[src/rtl/count_adjacent_mines_pkg.sv]
// count_adjacent_mines_pkg
// Shared definitions for the board-setup blocks: default board size, the
// one-hot state encoding used by every setup stage, the neighbour-count
// width and the neighbour index constants that walk the 3x3 window.
// No ports; imported with count_adjacent_mines_pkg::*.
package count_adjacent_mines_pkg;

    localparam int DEFAULT_BOARD_WIDTH  = 8;
    localparam int DEFAULT_BOARD_HEIGHT = 8;

    // Widest possible count is 8, so four bits always suffice.
    localparam int COUNT_W = 4;

    // The 3x3 window is walked row-major: k = 3*row + col, centre is k = 4.
    localparam logic [3:0] K_FIRST  = 4'd0;
    localparam logic [3:0] K_CENTRE = 4'd4;
    localparam logic [3:0] K_LAST   = 4'd8;

    typedef enum logic [3:0] {
        ST_INIT  = 4'b0001,
        ST_SCAN  = 4'b0010,
        ST_WRITE = 4'b0100,
        ST_DONE  = 4'b1000
    } state_e;

endpackage

[src/rtl/count_adjacent_mines_if.sv]
// count_adjacent_mines_if
// Bundles the start/ack handshake, the mine-board read port, the
// count-board write port and the one-hot state indicators.
//   master : the adjacency counter (drives addresses, writes, indicators)
//   slave  : the surrounding game logic and board memories
// Parameters BOARD_WIDTH/BOARD_HEIGHT size the coordinate fields.
interface count_adjacent_mines_if
    import count_adjacent_mines_pkg::*;
#(
    parameter int BOARD_WIDTH  = DEFAULT_BOARD_WIDTH,
    parameter int BOARD_HEIGHT = DEFAULT_BOARD_HEIGHT
);
    localparam int XW = $clog2(BOARD_WIDTH);
    localparam int YW = $clog2(BOARD_HEIGHT);

    logic               start;
    logic               ack;
    logic [XW-1:0]      rdX;
    logic [YW-1:0]      rdY;
    logic               mineBoardReadValue;
    logic [XW-1:0]      wrX;
    logic [YW-1:0]      wrY;
    logic [COUNT_W-1:0] countOut;
    logic               writeEn;
    logic               init;
    logic               scan;
    logic               write;
    logic               done;

    modport master (
        input  start, ack, mineBoardReadValue,
        output rdX, rdY, wrX, wrY, countOut, writeEn, init, scan, write, done
    );

    modport slave (
        output start, ack, mineBoardReadValue,
        input  rdX, rdY, wrX, wrY, countOut, writeEn, init, scan, write, done
    );

endinterface

[src/rtl/count_adjacent_mines_neighbor_addr.sv]
// neighbor_addr
// Purely combinational: maps a centre cell and a window index k (0..8)
// to the neighbour coordinate and whether it lies on the board.
//   cx_i, cy_i : centre cell
//   k_i        : window index, dx = k%3-1, dy = k/3-1
//   nx_o, ny_o : neighbour coordinate (meaningful only when valid_o)
//   valid_o    : neighbour is on the board and is not the centre itself
module neighbor_addr
    import count_adjacent_mines_pkg::*;
#(
    parameter  int BOARD_WIDTH  = DEFAULT_BOARD_WIDTH,
    parameter  int BOARD_HEIGHT = DEFAULT_BOARD_HEIGHT,
    localparam int XW           = $clog2(BOARD_WIDTH),
    localparam int YW           = $clog2(BOARD_HEIGHT)
) (
    input  logic [XW-1:0] cx_i,
    input  logic [YW-1:0] cy_i,
    input  logic [3:0]    k_i,
    output logic [XW-1:0] nx_o,
    output logic [YW-1:0] ny_o,
    output logic          valid_o
);

    logic [1:0]  colSel;
    logic [1:0]  rowSel;
    logic [XW:0] nxWide;
    logic [YW:0] nyWide;
    logic        xInRange;
    logic        yInRange;

    // Split k into column/row selectors without a divider. Any k above 8
    // falls onto the centre so it can never be reported as valid.
    always_comb begin
        colSel = 2'd1;
        rowSel = 2'd1;
        case (k_i)
            4'd0: begin colSel = 2'd0; rowSel = 2'd0; end
            4'd1: begin colSel = 2'd1; rowSel = 2'd0; end
            4'd2: begin colSel = 2'd2; rowSel = 2'd0; end
            4'd3: begin colSel = 2'd0; rowSel = 2'd1; end
            4'd5: begin colSel = 2'd2; rowSel = 2'd1; end
            4'd6: begin colSel = 2'd0; rowSel = 2'd2; end
            4'd7: begin colSel = 2'd1; rowSel = 2'd2; end
            4'd8: begin colSel = 2'd2; rowSel = 2'd2; end
            default: begin colSel = 2'd1; rowSel = 2'd1; end
        endcase
    end

    // Offsets are applied one bit wider than the coordinate, so stepping
    // left of column 0 lands far above the board and stepping right of the
    // last column is caught by the same upper-bound compare.
    always_comb begin
        nxWide = {1'b0, cx_i};
        nyWide = {1'b0, cy_i};
        if (colSel == 2'd0) nxWide = {1'b0, cx_i} - (XW+1)'(1);
        if (colSel == 2'd2) nxWide = {1'b0, cx_i} + (XW+1)'(1);
        if (rowSel == 2'd0) nyWide = {1'b0, cy_i} - (YW+1)'(1);
        if (rowSel == 2'd2) nyWide = {1'b0, cy_i} + (YW+1)'(1);
    end

    assign xInRange = (nxWide < (XW+1)'(BOARD_WIDTH));
    assign yInRange = (nyWide < (YW+1)'(BOARD_HEIGHT));
    assign valid_o  = xInRange && yInRange && (k_i != K_CENTRE) && (k_i <= K_LAST);
    assign nx_o     = nxWide[XW-1:0];
    assign ny_o     = nyWide[YW-1:0];

endmodule

[src/rtl/count_adjacent_mines.sv]
// count_adjacent_mines
// After mine placement, visits every cell in row-major order, spends nine
// cycles reading its 3x3 window from the mine board and one cycle writing
// the neighbour-mine count (0..8) into the count board.
//   clk, reset : clock and asynchronous active-high reset
//   boardIf    : master side of count_adjacent_mines_if (start/ack,
//                mine-board read port, count-board write port,
//                one-hot init/scan/write/done indicators)
module count_adjacent_mines
    import count_adjacent_mines_pkg::*;
#(
    parameter int BOARD_WIDTH  = DEFAULT_BOARD_WIDTH,
    parameter int BOARD_HEIGHT = DEFAULT_BOARD_HEIGHT
) (
    input  logic                   clk,
    input  logic                   reset,
    count_adjacent_mines_if.master boardIf
);

    localparam int XW = $clog2(BOARD_WIDTH);
    localparam int YW = $clog2(BOARD_HEIGHT);

    state_e             stateQ, stateD;
    logic [XW-1:0]      cxQ, cxD;
    logic [YW-1:0]      cyQ, cyD;
    logic [3:0]         kQ, kD;
    logic [COUNT_W-1:0] accQ, accD;

    logic [XW-1:0]      nbX;
    logic [YW-1:0]      nbY;
    logic               nbValid;
    logic               lastCol;
    logic               lastCell;

    neighbor_addr #(
        .BOARD_WIDTH  (BOARD_WIDTH),
        .BOARD_HEIGHT (BOARD_HEIGHT)
    ) uNeighborAddr (
        .cx_i    (cxQ),
        .cy_i    (cyQ),
        .k_i     (kQ),
        .nx_o    (nbX),
        .ny_o    (nbY),
        .valid_o (nbValid)
    );

    assign lastCol  = (cxQ == XW'(BOARD_WIDTH - 1));
    assign lastCell = lastCol && (cyQ == YW'(BOARD_HEIGHT - 1));

    // State and datapath registers; reset returns to an idle INIT with
    // every counter cleared so a half-finished scan leaves nothing behind.
    always_ff @(posedge clk or posedge reset) begin
        if (reset) begin
            stateQ <= ST_INIT;
            cxQ    <= '0;
            cyQ    <= '0;
            kQ     <= K_FIRST;
            accQ   <= '0;
        end else begin
            stateQ <= stateD;
            cxQ    <= cxD;
            cyQ    <= cyD;
            kQ     <= kD;
            accQ   <= accD;
        end
    end

    // Next-state and outputs. Every window slot costs exactly one SCAN
    // cycle, including the centre and off-board slots, so each cell takes
    // a fixed ten cycles. Off-board slots park the read address on the
    // centre cell so the mine board is never addressed outside its extent.
    always_comb begin
        stateD           = stateQ;
        cxD              = cxQ;
        cyD              = cyQ;
        kD               = kQ;
        accD             = accQ;
        boardIf.rdX      = cxQ;
        boardIf.rdY      = cyQ;
        boardIf.wrX      = '0;
        boardIf.wrY      = '0;
        boardIf.countOut = '0;
        boardIf.writeEn  = 1'b0;

        case (stateQ)
            ST_INIT: begin
                cxD  = '0;
                cyD  = '0;
                kD   = K_FIRST;
                accD = '0;
                if (boardIf.start) stateD = ST_SCAN;
            end
            ST_SCAN: begin
                if (nbValid) begin
                    boardIf.rdX = nbX;
                    boardIf.rdY = nbY;
                end
                if (nbValid && boardIf.mineBoardReadValue) accD = accQ + COUNT_W'(1);
                if (kQ == K_LAST) stateD = ST_WRITE;
                else              kD     = kQ + 4'd1;
            end
            ST_WRITE: begin
                boardIf.writeEn  = 1'b1;
                boardIf.wrX      = cxQ;
                boardIf.wrY      = cyQ;
                boardIf.countOut = accQ;
                accD             = '0;
                kD               = K_FIRST;
                if (lastCell) begin
                    stateD = ST_DONE;
                end else begin
                    stateD = ST_SCAN;
                    if (lastCol) begin
                        cxD = '0;
                        cyD = cyQ + YW'(1);
                    end else begin
                        cxD = cxQ + XW'(1);
                    end
                end
            end
            ST_DONE: begin
                if (boardIf.ack) stateD = ST_INIT;
            end
            default: begin
                stateD = ST_INIT;
            end
        endcase
    end

    assign boardIf.init  = (stateQ == ST_INIT);
    assign boardIf.scan  = (stateQ == ST_SCAN);
    assign boardIf.write = (stateQ == ST_WRITE);
    assign boardIf.done  = (stateQ == ST_DONE);

endmodule

[src/flat_wrapper.sv]
// flat-port wrapper written by rule: the top's interface ports become plain ports
module count_adjacent_mines_flat import count_adjacent_mines_pkg::*;
#(
    parameter int BOARD_WIDTH  = DEFAULT_BOARD_WIDTH,
    parameter int BOARD_HEIGHT = DEFAULT_BOARD_HEIGHT
)
  (clk, reset, boardIf_start, boardIf_ack, boardIf_mineBoardReadValue, boardIf_rdX, boardIf_rdY, boardIf_wrX, boardIf_wrY, boardIf_countOut, boardIf_writeEn, boardIf_init, boardIf_scan, boardIf_write, boardIf_done);
  count_adjacent_mines_if #(.BOARD_WIDTH(BOARD_WIDTH), .BOARD_HEIGHT(BOARD_HEIGHT)) boardIf_i ();
  input  logic clk;
  input  logic reset;
  input wire logic [$bits(boardIf_i.start)-1:0] boardIf_start;
  input wire logic [$bits(boardIf_i.ack)-1:0] boardIf_ack;
  input wire logic [$bits(boardIf_i.mineBoardReadValue)-1:0] boardIf_mineBoardReadValue;
  output wire logic [$bits(boardIf_i.rdX)-1:0] boardIf_rdX;
  output wire logic [$bits(boardIf_i.rdY)-1:0] boardIf_rdY;
  output wire logic [$bits(boardIf_i.wrX)-1:0] boardIf_wrX;
  output wire logic [$bits(boardIf_i.wrY)-1:0] boardIf_wrY;
  output wire logic [$bits(boardIf_i.countOut)-1:0] boardIf_countOut;
  output wire logic [$bits(boardIf_i.writeEn)-1:0] boardIf_writeEn;
  output wire logic [$bits(boardIf_i.init)-1:0] boardIf_init;
  output wire logic [$bits(boardIf_i.scan)-1:0] boardIf_scan;
  output wire logic [$bits(boardIf_i.write)-1:0] boardIf_write;
  output wire logic [$bits(boardIf_i.done)-1:0] boardIf_done;
  assign boardIf_i.start = boardIf_start;
  assign boardIf_i.ack = boardIf_ack;
  assign boardIf_i.mineBoardReadValue = boardIf_mineBoardReadValue;
  assign boardIf_rdX = boardIf_i.rdX;
  assign boardIf_rdY = boardIf_i.rdY;
  assign boardIf_wrX = boardIf_i.wrX;
  assign boardIf_wrY = boardIf_i.wrY;
  assign boardIf_countOut = boardIf_i.countOut;
  assign boardIf_writeEn = boardIf_i.writeEn;
  assign boardIf_init = boardIf_i.init;
  assign boardIf_scan = boardIf_i.scan;
  assign boardIf_write = boardIf_i.write;
  assign boardIf_done = boardIf_i.done;
  count_adjacent_mines #(.BOARD_WIDTH(BOARD_WIDTH), .BOARD_HEIGHT(BOARD_HEIGHT)) u_core (.clk(clk), .reset(reset), .boardIf(boardIf_i));
endmodule
[config.mk]
export PLATFORM = ihp-sg13g2
export DESIGN_NAME = count_adjacent_mines_flat
export DESIGN_NICKNAME = d
export VERILOG_FILES = /design/src/rtl/count_adjacent_mines_pkg.sv /design/src/rtl/count_adjacent_mines_if.sv /design/src/rtl/count_adjacent_mines_neighbor_addr.sv /design/src/rtl/count_adjacent_mines.sv /design/src/flat_wrapper.sv
export SDC_FILE = /design/constraint.sdc
export NUM_CORES = 1
export LEC_CHECK = 0
export BUFFER_PORTS_ARGS = -buffer_cell sg13g2_buf_2
export CAP_MARGIN = 15
export CORE_AREA = 18 18 106 109
export CTS_BUF_LIST = sg13g2_buf_8
export DETAILED_ROUTE_END_ITERATION = 16
export DIE_AREA = 0 0 124 127
export SKIP_CTS_REPAIR_TIMING = 1
export SYNTH_ARGS = -nofsm -noshare
export SYNTH_HDL_FRONTEND = slang
export SYNTH_HIERARCHICAL = 1
export SYNTH_SLANG_ARGS = --single-unit
[constraint.sdc]
create_clock -name clk -period 1.4 [get_ports clk]
set_input_delay 0.14 -clock clk [delete_from_list [all_inputs] [get_ports clk]]
set_output_delay 0.14 -clock clk [all_outputs]
set_load 0.005 [all_outputs]
After elaboration in Yosys (flattened, before gate mapping)
Memories as Yosys holds them, arrays and structs flattened.
Index checks and enable logic that the tools add are counted.
{ "word_totals": {"regBits": 18, "output_inout_bits": 21, "mem_bits_ro": 64, "n_memories": 1, "input_bits": 5} }
{ "op_classes": {"muxes": 27, "add_sub_neg": 8, "n_eq_ne": 17, "n_reduce_logical": 15, "order_cmp": 3} }
{ "memory_table": {"columns": ["name", "words", "width", "rd", "rd_clocked_by_memory_dff", "write_ports", "line", "text"], "rows": [
  ["(no name shown)", 16, 4, 1, 0, 0, "count_adjacent_mines_neighbor_addr.sv:36", "case (k_i)"]
]} }
{ "ops": {"columns": ["cell", "count"], "rows": [
  ["2-to-1 mux 4 bit", 11],
  ["2-to-1 mux 3 bit", 10],
  ["case mux 4 bit (2 select lines)", 2],
  ["case mux 4 bit (4 select lines)", 1],
  ["case mux 3 bit (2 select lines)", 2],
  ["adder 3 x 1 -> 4 bit (second input constant)", 2],
  ["adder 4 x 1 -> 4 bit (second input constant)", 2],
  ["equality test 4 bit (second input constant)", 2],
  ["< comparator 4 bit (second input constant)", 2],
  ["!= test 2 bit (second input constant)", 4],
  ["subtractor 3 x 1 -> 4 bit (second input constant)", 2],
  ["adder 3 x 1 -> 3 bit (second input constant)", 2],
  ["equality test 3 bit (second input constant)", 2],
  ["!= test 2 x 1 -> 1 bit (second input constant)", 3],
  ["AND reduction 2 bit", 3],
  ["AND reduction 3 bit", 2],
  ["logical AND 1 bit", 5],
  ["equality test 2 bit (second input constant)", 2],
  ["equality test 4 x 1 -> 1 bit (second input constant)", 1],
  ["equality test 4 x 2 -> 1 bit (second input constant)", 1],
  ["equality test 4 x 3 -> 1 bit (second input constant)", 1],
  ["less-or-equal comparator 4 bit (second input constant)", 1],
  ["zero test 2 bit", 2],
  ["!= test 4 x 3 -> 1 bit (second input constant)", 1],
  ["other kinds (3)", 4]
]} }

Depth between registers and ports, before layout
Gate-level depths: netlist of the first run.
An unclocked memory read counts as a cell.
{ "depth": {"word_depth": 11, "ltp_mapped": 10, "ltp_nobuf": 9} }

Hierarchy
The synthesis of the first run kept the hierarchy.
{ "by_module_without_submodules": {"columns": ["mod", "seq_area_each_um2", "cells_each", "area_each_um2", "n_inst"], "rows": [
  ["count_adjacent_mines", 881.8, 134, 2130.0, 1],
  ["neighbor_addr", 0.0, 73, 856.3, 1]
]} }

Worst setup path before layout of the first run
No wires, ideal clock.
{ "synth_timing": {"path_kind": "reg2reg", "startpoint": "register u_core.kQ[2]", "endpoint": "register u_core.accQ[0]", "stages_incl_launch_ff": 10, "setup_slack_ps": -113, "t_required_ps": 1278, "t_arrival_ps": 1391, "period_less_slack_ps": 1513, "cell_sequence": "dfrbpq_1 buf_4 nor3_1 a21oi_1 nand4_1 a221oi_1 nand2_1 or3_1 a21o_1 mux2_1"} }
{ "synth_via": {"elab_chain_len": 11, "elab_cells_between_ends": 19, "classes_between": "order compare (3); eq/ne (4); mux (4); reduce/logical (7); memory (1)"} }
{ "synth_rtl": {"columns": ["element", "line", "text"], "rows": [
  ["from (decl)", "count_adjacent_mines.sv:26", "logic [3:0] kQ, kD;"],
  ["from (signal assigned)", "count_adjacent_mines.sv:63", "kQ <= kD;"],
  ["memory read (16 x 4 bit)", null, null],
  ["zero test 2 bit (on tied branches)", "count_adjacent_mines_neighbor_addr.sv:55, count_adjacent_mines_neighbor_addr.sv:57", null],
  ["2-to-1 mux 4 bit (on tied branches)", "count_adjacent_mines_neighbor_addr.sv:55, count_adjacent_mines_neighbor_addr.sv:57", null],
  ["2-to-1 mux 4 bit (on tied branches)", "count_adjacent_mines_neighbor_addr.sv:56, count_adjacent_mines_neighbor_addr.sv:58", null],
  ["< comparator 4 bit (on tied branches)", "count_adjacent_mines_neighbor_addr.sv:61, count_adjacent_mines_neighbor_addr.sv:62", null],
  ["logical AND 1 bit (2 in a row)", "count_adjacent_mines_neighbor_addr.sv:63", "assign valid_o = xInRange && yInRange && (k_i != K_CENTRE) && (k_i <= K_LAST);"],
  ["logical AND 1 bit (*)", "count_adjacent_mines_neighbor_addr.sv:63", null],
  ["via u_core.nbValid", "count_adjacent_mines.sv:31", "logic nbValid;"],
  ["logical AND 1 bit (*)", "count_adjacent_mines.sv:98", "if (nbValid && boardIf.mineBoardReadValue) accD = accQ + COUNT_W'(1);"],
  ["!= test 2 x 1 -> 1 bit (no source line) (*)", null, null],
  ["AND reduction 2 bit (no source line) (*)", null, null],
  ["to (signal assigned)", "count_adjacent_mines.sv:58", "accQ <= '0;"],
  ["to (signal assigned)", "count_adjacent_mines.sv:64", "accQ <= accD;"],
  ["to (decl)", "count_adjacent_mines.sv:27", "logic [COUNT_W-1:0] accQ, accD;"]
]} }
Mark *: on every way through the listed nets, which the timed path passes. The rest lies on a longest branch.
A chain may end at the register's enable or synchronous reset.

Worst setup path after layout of the first run
{ "layout_timing": {"startpoint": "register u_core.cyQ[0]", "endpoint": "output port boardIf_rdX[0]"} }
{ "layout_via": {"elab_chain_len": 9, "elab_cells_between_ends": 10, "classes_between": "add/sub (2); order compare (1); mux (4); reduce/logical (3)"} }
{ "layout_rtl": {"columns": ["element", "line", "text"], "rows": [
  ["from (decl)", "count_adjacent_mines.sv:25", "logic [YW-1:0] cyQ, cyD;"],
  ["from (signal assigned)", "count_adjacent_mines.sv:62", "cyQ <= cyD;"],
  ["subtractor 3 x 1 -> 4 bit", "count_adjacent_mines_neighbor_addr.sv:57", "if (rowSel == 2'd0) nyWide = {1'b0, cy_i} - (YW+1)'(1);"],
  ["2-to-1 mux 4 bit", "count_adjacent_mines_neighbor_addr.sv:57", null],
  ["2-to-1 mux 4 bit (*)", "count_adjacent_mines_neighbor_addr.sv:58", "if (rowSel == 2'd2) nyWide = {1'b0, cy_i} + (YW+1)'(1);"],
  ["< comparator 4 bit (*)", "count_adjacent_mines_neighbor_addr.sv:62", "assign yInRange = (nyWide < (YW+1)'(BOARD_HEIGHT));"],
  ["logical AND 1 bit (*) (3 in a row)", "count_adjacent_mines_neighbor_addr.sv:63", null],
  ["via u_core.nbValid", "count_adjacent_mines.sv:31", null],
  ["2-to-1 mux 3 bit (*)", "count_adjacent_mines.sv:94", "if (nbValid) begin"],
  ["2-to-1 mux 3 bit (*)", "count_adjacent_mines.sv:85", "case (stateQ)"],
  ["to (decl)", "flat_wrapper.sv:14", "output wire logic [$bits(boardIf_i.rdX)-1:0] boardIf_rdX;"]
]} }
Marked as above.

==> results of run 1 <==
-- tightest hold or removal path, delay by kind of cell --
family	cells	cell delay [ns]
buffers and inverters	1	0.05
AO/OA/AOI/OAI	1	0.05
AND/OR/NAND/NOR	2	0.10
-- metal layers --
metal   share of wire (%)  vias up
Metal3                 45       30
Metal1                  -      888
Metal4                2.0        0
Metal5                  0        -
Metal2                 53      753
-- power groups by stage --
stage,clock (mW),combinational [mW],sequential (mW)
floorplan,0,0.694,0.822
global placement,0,0.808,0.842
detailed placement,0,0.816,0.844
CTS,0.425,0.821,0.838
global route,0.450,0.943,0.849
finish,0.415,0.841,0.841
-- cells by family after synthesis --
logic type | count (synthesis) | synth area share [%]
xor+xnor | 9 | 4.37
simple gates | 84 | 28.4
mux | 13 | 7.90
compound gates | 53 | 18.5
buf+inv | 30 | 11.4
flops | 18 | 29.5
-- layout make-up --
class | count | area share [%]
multi-input cells | 159 | 50.7
flip-flops and latches | 18 | 25.3
repair buffers | 73 | 16.9
clock buffers | 5 | 3.34
inverters | 19 | 3.29
clock inverters | 3 | 0.462
-- worst paths after layout --
kind	startpoint	endpoint	slack, ns
max	u_core/cyQ[0]	boardIf_rdX[0]	-0.13
min	boardIf_ack	u_core/stateQ[3]	0.23
max reg2reg	u_core/kQ[2]	u_core/accQ[2]	-0.10
min reg2reg	u_core/accQ[2]	u_core/accQ[2]	0.32
max in group asynchronous	reset	u_core/kQ[1]	0.76
min in group asynchronous	reset	u_core/accQ[1]	0.35
-- flip-flops by register name, summed over array words and instances (netlist names) --
| name | flops |
|---|---|
| u_core/cxQ | 3 |
| u_core/stateQ | 4 |
| u_core/cyQ | 3 |
| u_core/kQ | 4 |
| u_core/accQ | 4 |
-- stage by stage --
| stage | utilization [%] | instance area, sq um |
|---|---|---|
| final | 46.5 | 3530 |
| after global routing | 46.5 | 3530 |
| after CTS | 45.8 | 3480 |
| after detailed placement | 44.1 | 3350 |
| after global placement | 44.1 | 3350 |
| after floorplan | - | 3000 |
-- placed cells by master, fill, tap and decap left out, types with 8 or more instances in the layout --
master,n
nand2_1,9
buf_1,39
nand3_1,12
buf_2,33
inv_1,21
a21o_1,8
mux2_1,13
dfrbpq_1,12
o21ai_1,21
a21oi_1,13
and2_1,12
==> metrics.txt, run 1 <==
kind of start point of the critical path flip-flop; cell types with the largest area share after synthesis dfrbpq_1 (30%), mux2_1 (7.9%), o21ai_1 (6.4%); Slew @ Worst Pin approximately 0.31 ns; Sum Neg Setup Slack -1.09 ns; CTS Root Buffer Type buf_8; final-layout worst hold slack 0.233 ns; number of DRC markers after the initial detailed-route iteration between 50 and 60; Vias per Instance ~6.0; synthesized netlist cell count about 210; internal power between 1 and 1.5 mW; hold path cells 4; insertion delay of the later-clocked pin in the worst-skew pair about 0.14 ns; max-slew violation total from the final report 0; number of buffers added by the clock tree synthesis step 5; number of different library cells in the post-synthesis netlist 36; final weighted congestion in routability-driven placement approximately 0.5; setup slack after placement -0.0531 ns; width of the die 124 microns; crit path setup slack, layout -0.131 ns; fraction of layout instances using a drive strength above 1 between 20% and 30%; layout overhead on the synthesized area 18.2%; Multi-input gate area 0.00179 sq mm; count of buffer and inverter cells on the critical path 3; total power divided by cell area between 500 and 600 mW/mm^2; most frequent cell after synthesis o21ai_1; Clock transition at path regs ~0.030 ns; total of flip-flops plus latches after synthesis 18; failing checks negative setup slack; fill count between 400 and 500; final net count about 280; post-layout total power ~2.1 mW; final period utilization 109%; pins over their fanout limit 0; top cell family by delay on the critical path simple AND/OR/NAND/NOR gates; post-DP HPWL about 4.6 mm; total via count in the routed design 1671; maximum clock rate ~0.65 GHz; initial antenna violation count 0; routed wire length on Metal4 118 microns; syn nets approximately 210; remaining global-route overflow 0; number of warning messages in the yosys log 5; data arrival at the endpoint of the critical path ~1.4 ns; final hold violation count 0; placed instance count 267; final antenna-violating net count 0; CP endpoint kind primary output; slowest cell on the critical path dfrbpq_2; crit path cell chain nor4_2 > nor2b_2 > buf_1 > nor3_2 > nor3_2 > a221oi_1 > buf_1 > nand2_2 > mux2_1 > buf_2; number of port buffers 25; Site Rows 23; global-route usage over all layers about 5.3%; proportion of total power due to net switching approximately 31%; area of the placeable core 0.00760 sq mm; length of routed wiring on Metal2 approximately 3.1 mm; pin count of the biggest net entering global routing 9; delay contributed by the slowest stage of the critical path about 0.19 ns; sequential standard cell area 893 sq um; MaxCap Viol Count 0; Total Die Area 0.0157 sq mm; part of the total power dissipated in combinational logic between 40% and 50%; Metal3 wire length around 2.6 mm; worst hold-check path type in2reg; critical setup path kind reg2out; wire length of the first global-routing pass about 9.7 mm; Critical Path RT roughly 1.3 ns; final WL between 5 and 6 mm; # DRC 0; leak pwr ~270 nW; CTS Sinks 18; Max rail drop VDD between 10000 and 15000 uV; largest fanout on the critical path 6; sequential-to-total area share from yosys stat between 20 and 30%; global routing Metal4 resource utilization 0%; depth of the worst register-to-register path 10; count of H-tree levels built during CTS 2; maximum buffer depth of the clock tree 2; Commonest cells post-synth o21ai_1 (21), dfrbpq_1 (18), inv_1 (18), a21oi_1 (13), mux2_1 (13); fraction of post-synthesis cell area in the top cell type by area roughly 30%; grt peak-use layer Metal2; TritonCTS clock tree done; via count of the first global-routing pass approximately 1700; Critical Path Stages 10; portion of total power attributed to sequential cells around two fifths; average instance area after synthesis ~14 sq um; total net switching power ~0.65 mW; Main synth FF type dfrbpq_1; unrepaired setup endpoints after global routing true; Die Ht 127 microns; well tap count 0; Mapped Area about 0.003 sq mm; count of endpoints failing setup in the final report 10; total iterations of the first detailed-routing run 4; maximum clock skew at final layout roughly 0.0017 ns; non-filler instance count after layout ~280; number of antenna cells inserted 0; largest area contributor in the synthesized netlist dfrbpq_1; initial core utilization between 30 and 40%; outcome finished, violations left; relative slew slack ~87%; minimum clock period after layout between 1.5 and 2 ns; part of the total power dissipated in the clock network approximately a fifth; final routed wire length divided by cell count 21.2 microns; fraction of Metal2 tracks used by global routing approximately an eighth; I/O pin cnt 26; Metal3 capacity usage during global routing 8.47%
No activity file was read; power rests on OpenSTA's default activity.
==> run 2, diff against run 1 <==
- CORE_AREA: 18 18 106 109 -> 18 18 94 97
- DIE_AREA: 0 0 124 127 -> 0 0 112 115
- PLACE_DENSITY: default -> 0.77
- REMOVE_ABC_BUFFERS: default -> 1
==> run 2 against run 1 <==
Compared with the run above:
- critical path depth decreased by 1
- cell area did not move
- critical path type unchanged
- count of clock-buffer cells in the layout unchanged
- combinational power is 2.9% lower
- global-route usage up 1.0 points
- the flow still finishes with violations (negative setup slack)
- final cell count shrank 1.1%
- clock power is 1% lower
- critical endpoint is now boardIf_rdX[2]
- power shrank 1.6%
- sequential power fell by 0.6%
- worst hold slack better by 0.017 ns
- routed wire length fell by 0.58%
- largest cell class unchanged
- setup slack improved by 0.0071 ns
==> metrics.txt, run 2 (same netlist as run 1, synthesis figures left out) <==
outcome finished, violations left; failing checks negative setup slack; fill count 314; Site Rows 20; leak pwr roughly 150 nW; maximum clock skew at final layout 0.00191 ns; number of DRC markers after the initial detailed-route iteration 100; critical setup path kind reg2out; MaxCap Viol Count 0; pins over their fanout limit 0; Reg2Reg Setup Slack -0.11 ns; via count of the first global-routing pass 1586; CP endpoint kind primary output; final weighted congestion in routability-driven placement between 0.4 and 0.5; Placed Area around 0.0033 sq mm; initial antenna violation count 0; most frequent standard cell in the layout excluding fill and tap cells buf_1; reg2reg end u_core/accQ[2]; minimum clock period after layout ~1.5 ns; number of port buffers 25; depth of the worst register-to-register path 10; well tap count 0; commonest non-fill, non-tap cells in the layout buf_1 (39), buf_2 (29), o21ai_1 (21); # DRC 0; total power divided by cell area 584 mW/mm^2; CTS Sinks 18; number of antenna cells inserted 0; number of buffers added by the clock tree synthesis step 5; global-route usage over all layers between 6 and 7%; final net count 279; total via count in the routed design 1642; Sum Neg Setup Slack -1.12 ns; launching point of the worst reg2reg path u_core/kQ[2]; I/O pin cnt 26; crit path setup slack, layout -0.124 ns; Setup crit end boardIf_rdX[2]; Die Ht roughly 120 microns; fraction of layout instances using a drive strength above 1 20.4%; final WL slightly below 6 mm; Critical Path RT 1.26 ns; final routed wire length divided by cell count 21.3 microns; Slew @ Worst Pin approximately 0.33 ns; TritonCTS clock tree done; kind of start point of the critical path flip-flop; wire length of the first global-routing pass 9.21 mm; count of endpoints failing setup in the final report 10; final core utilization approximately three fifths; top cell family by delay on the critical path compound AO/OA/AOI/OAI gates; width of the die around 110 microns; placed instance count 260; Critical Path Stages 9; Total Die Area 0.0129 sq mm; relative slew slack roughly 87%; largest registers u_core/accQ x4, u_core/kQ x4, u_core/stateQ x4; maximum clock rate around 0.66 GHz; max-slew violation total from the final report 0; worst hold-check path type in2reg; final period utilization 109%; initial core utilization 52.4%; total iterations of the first detailed-routing run 4; slowest cell on the critical path a221oi_1; maximum buffer depth of the clock tree 2; non-filler instance count after layout approximately 270; Clock transition at path regs around 0.03 ns; crit path cell chain nor4_2 > buf_1 > o21ai_1 > nand4_1 > a221oi_1 > nand2_2 > buf_8 > mux2_1 > buf_2; CTS Root Buffer Type buf_8; unrepaired setup endpoints after global routing true; startpoint of the worst setup timing path u_core/kQ[2]; count of H-tree levels built during CTS 2; count of buffer and inverter cells on the critical path 3; final-layout worst hold slack about 0.25 ns; remaining global-route overflow 0; delay contributed by the slowest stage of the critical path about 0.22 ns; area of the placeable core ~0.0057 sq mm; post-DP HPWL between 4 and 5 mm; pin count of the biggest net entering global routing 9; insertion delay of the later-clocked pin in the worst-skew pair 0.14 ns; final cell area excluding filler cells approximately 0.0035 sq mm; Vias per Instance between 5 and 6; largest fanout on the critical path 5; Max rail drop VDD around 7100 uV; data arrival at the endpoint of the critical path 1.38 ns; setup slack after placement -0.0727 ns; post-layout total power approximately 2.1 mW; final antenna-violating net count 0; layout overhead on the synthesized area 18.2%; final hold violation count 0
run 2: cell count changes in the layout (fill, tap and decap cells not counted), sizes merged:
| cell | previous run | this run |
|---|---|---|
| buf | 78 | 76 |
| inv | 22 | 21 |
run 2: worst min-delay path by stage:
stage                              start               end  depth (start not counted)
after floorplan           u_core/accQ[3]    u_core/accQ[3]                          2
after global placement    u_core/accQ[3]    u_core/accQ[3]                          2
after detailed placement  u_core/accQ[3]    u_core/accQ[3]                          2
after CTS                    boardIf_ack  u_core/stateQ[0]                          4
after global routing         boardIf_ack  u_core/stateQ[0]                          4
final                        boardIf_ack  u_core/stateQ[0]                          4
run 2: power by group:
part / internal [mW] / switching [mW]
Clock: 0.267 / 0.143
Combinational: 0.379 / 0.438
Sequential: 0.780 / 0.0559
run 2: area by class of cell:
type | count | area [sq um] | share of cell area [%]
inverters | 19 | 116 | 3.29
clock buffers | 5 | 118 | 3.34
flip-flops and latches | 18 | 887 | 25.1
repair buffers | 71 | 608 | 17.2
multi-input cells | 159 | 1790 | 50.7
clock inverters | 2 | 10.9 | 0.308
run 2: tightest hold or removal path: stages:
cell	delay [ns]
buf_2	0.06
nor2b_1	0.04
nand3_1	0.07
nand2_1	0.05
run 2: layer usage:
| layer | global-route usage (%) | wire length (microns) | vias up |
|---|---|---|---|
| Metal2 | 16.3 | 3220 | 733 |
| Metal1 | - | - | 884 |
| Metal4 | 0 | 84 | 0 |
| Metal5 | 0 | 0 | - |
| Metal3 | 9.79 | 2530 | 25 |
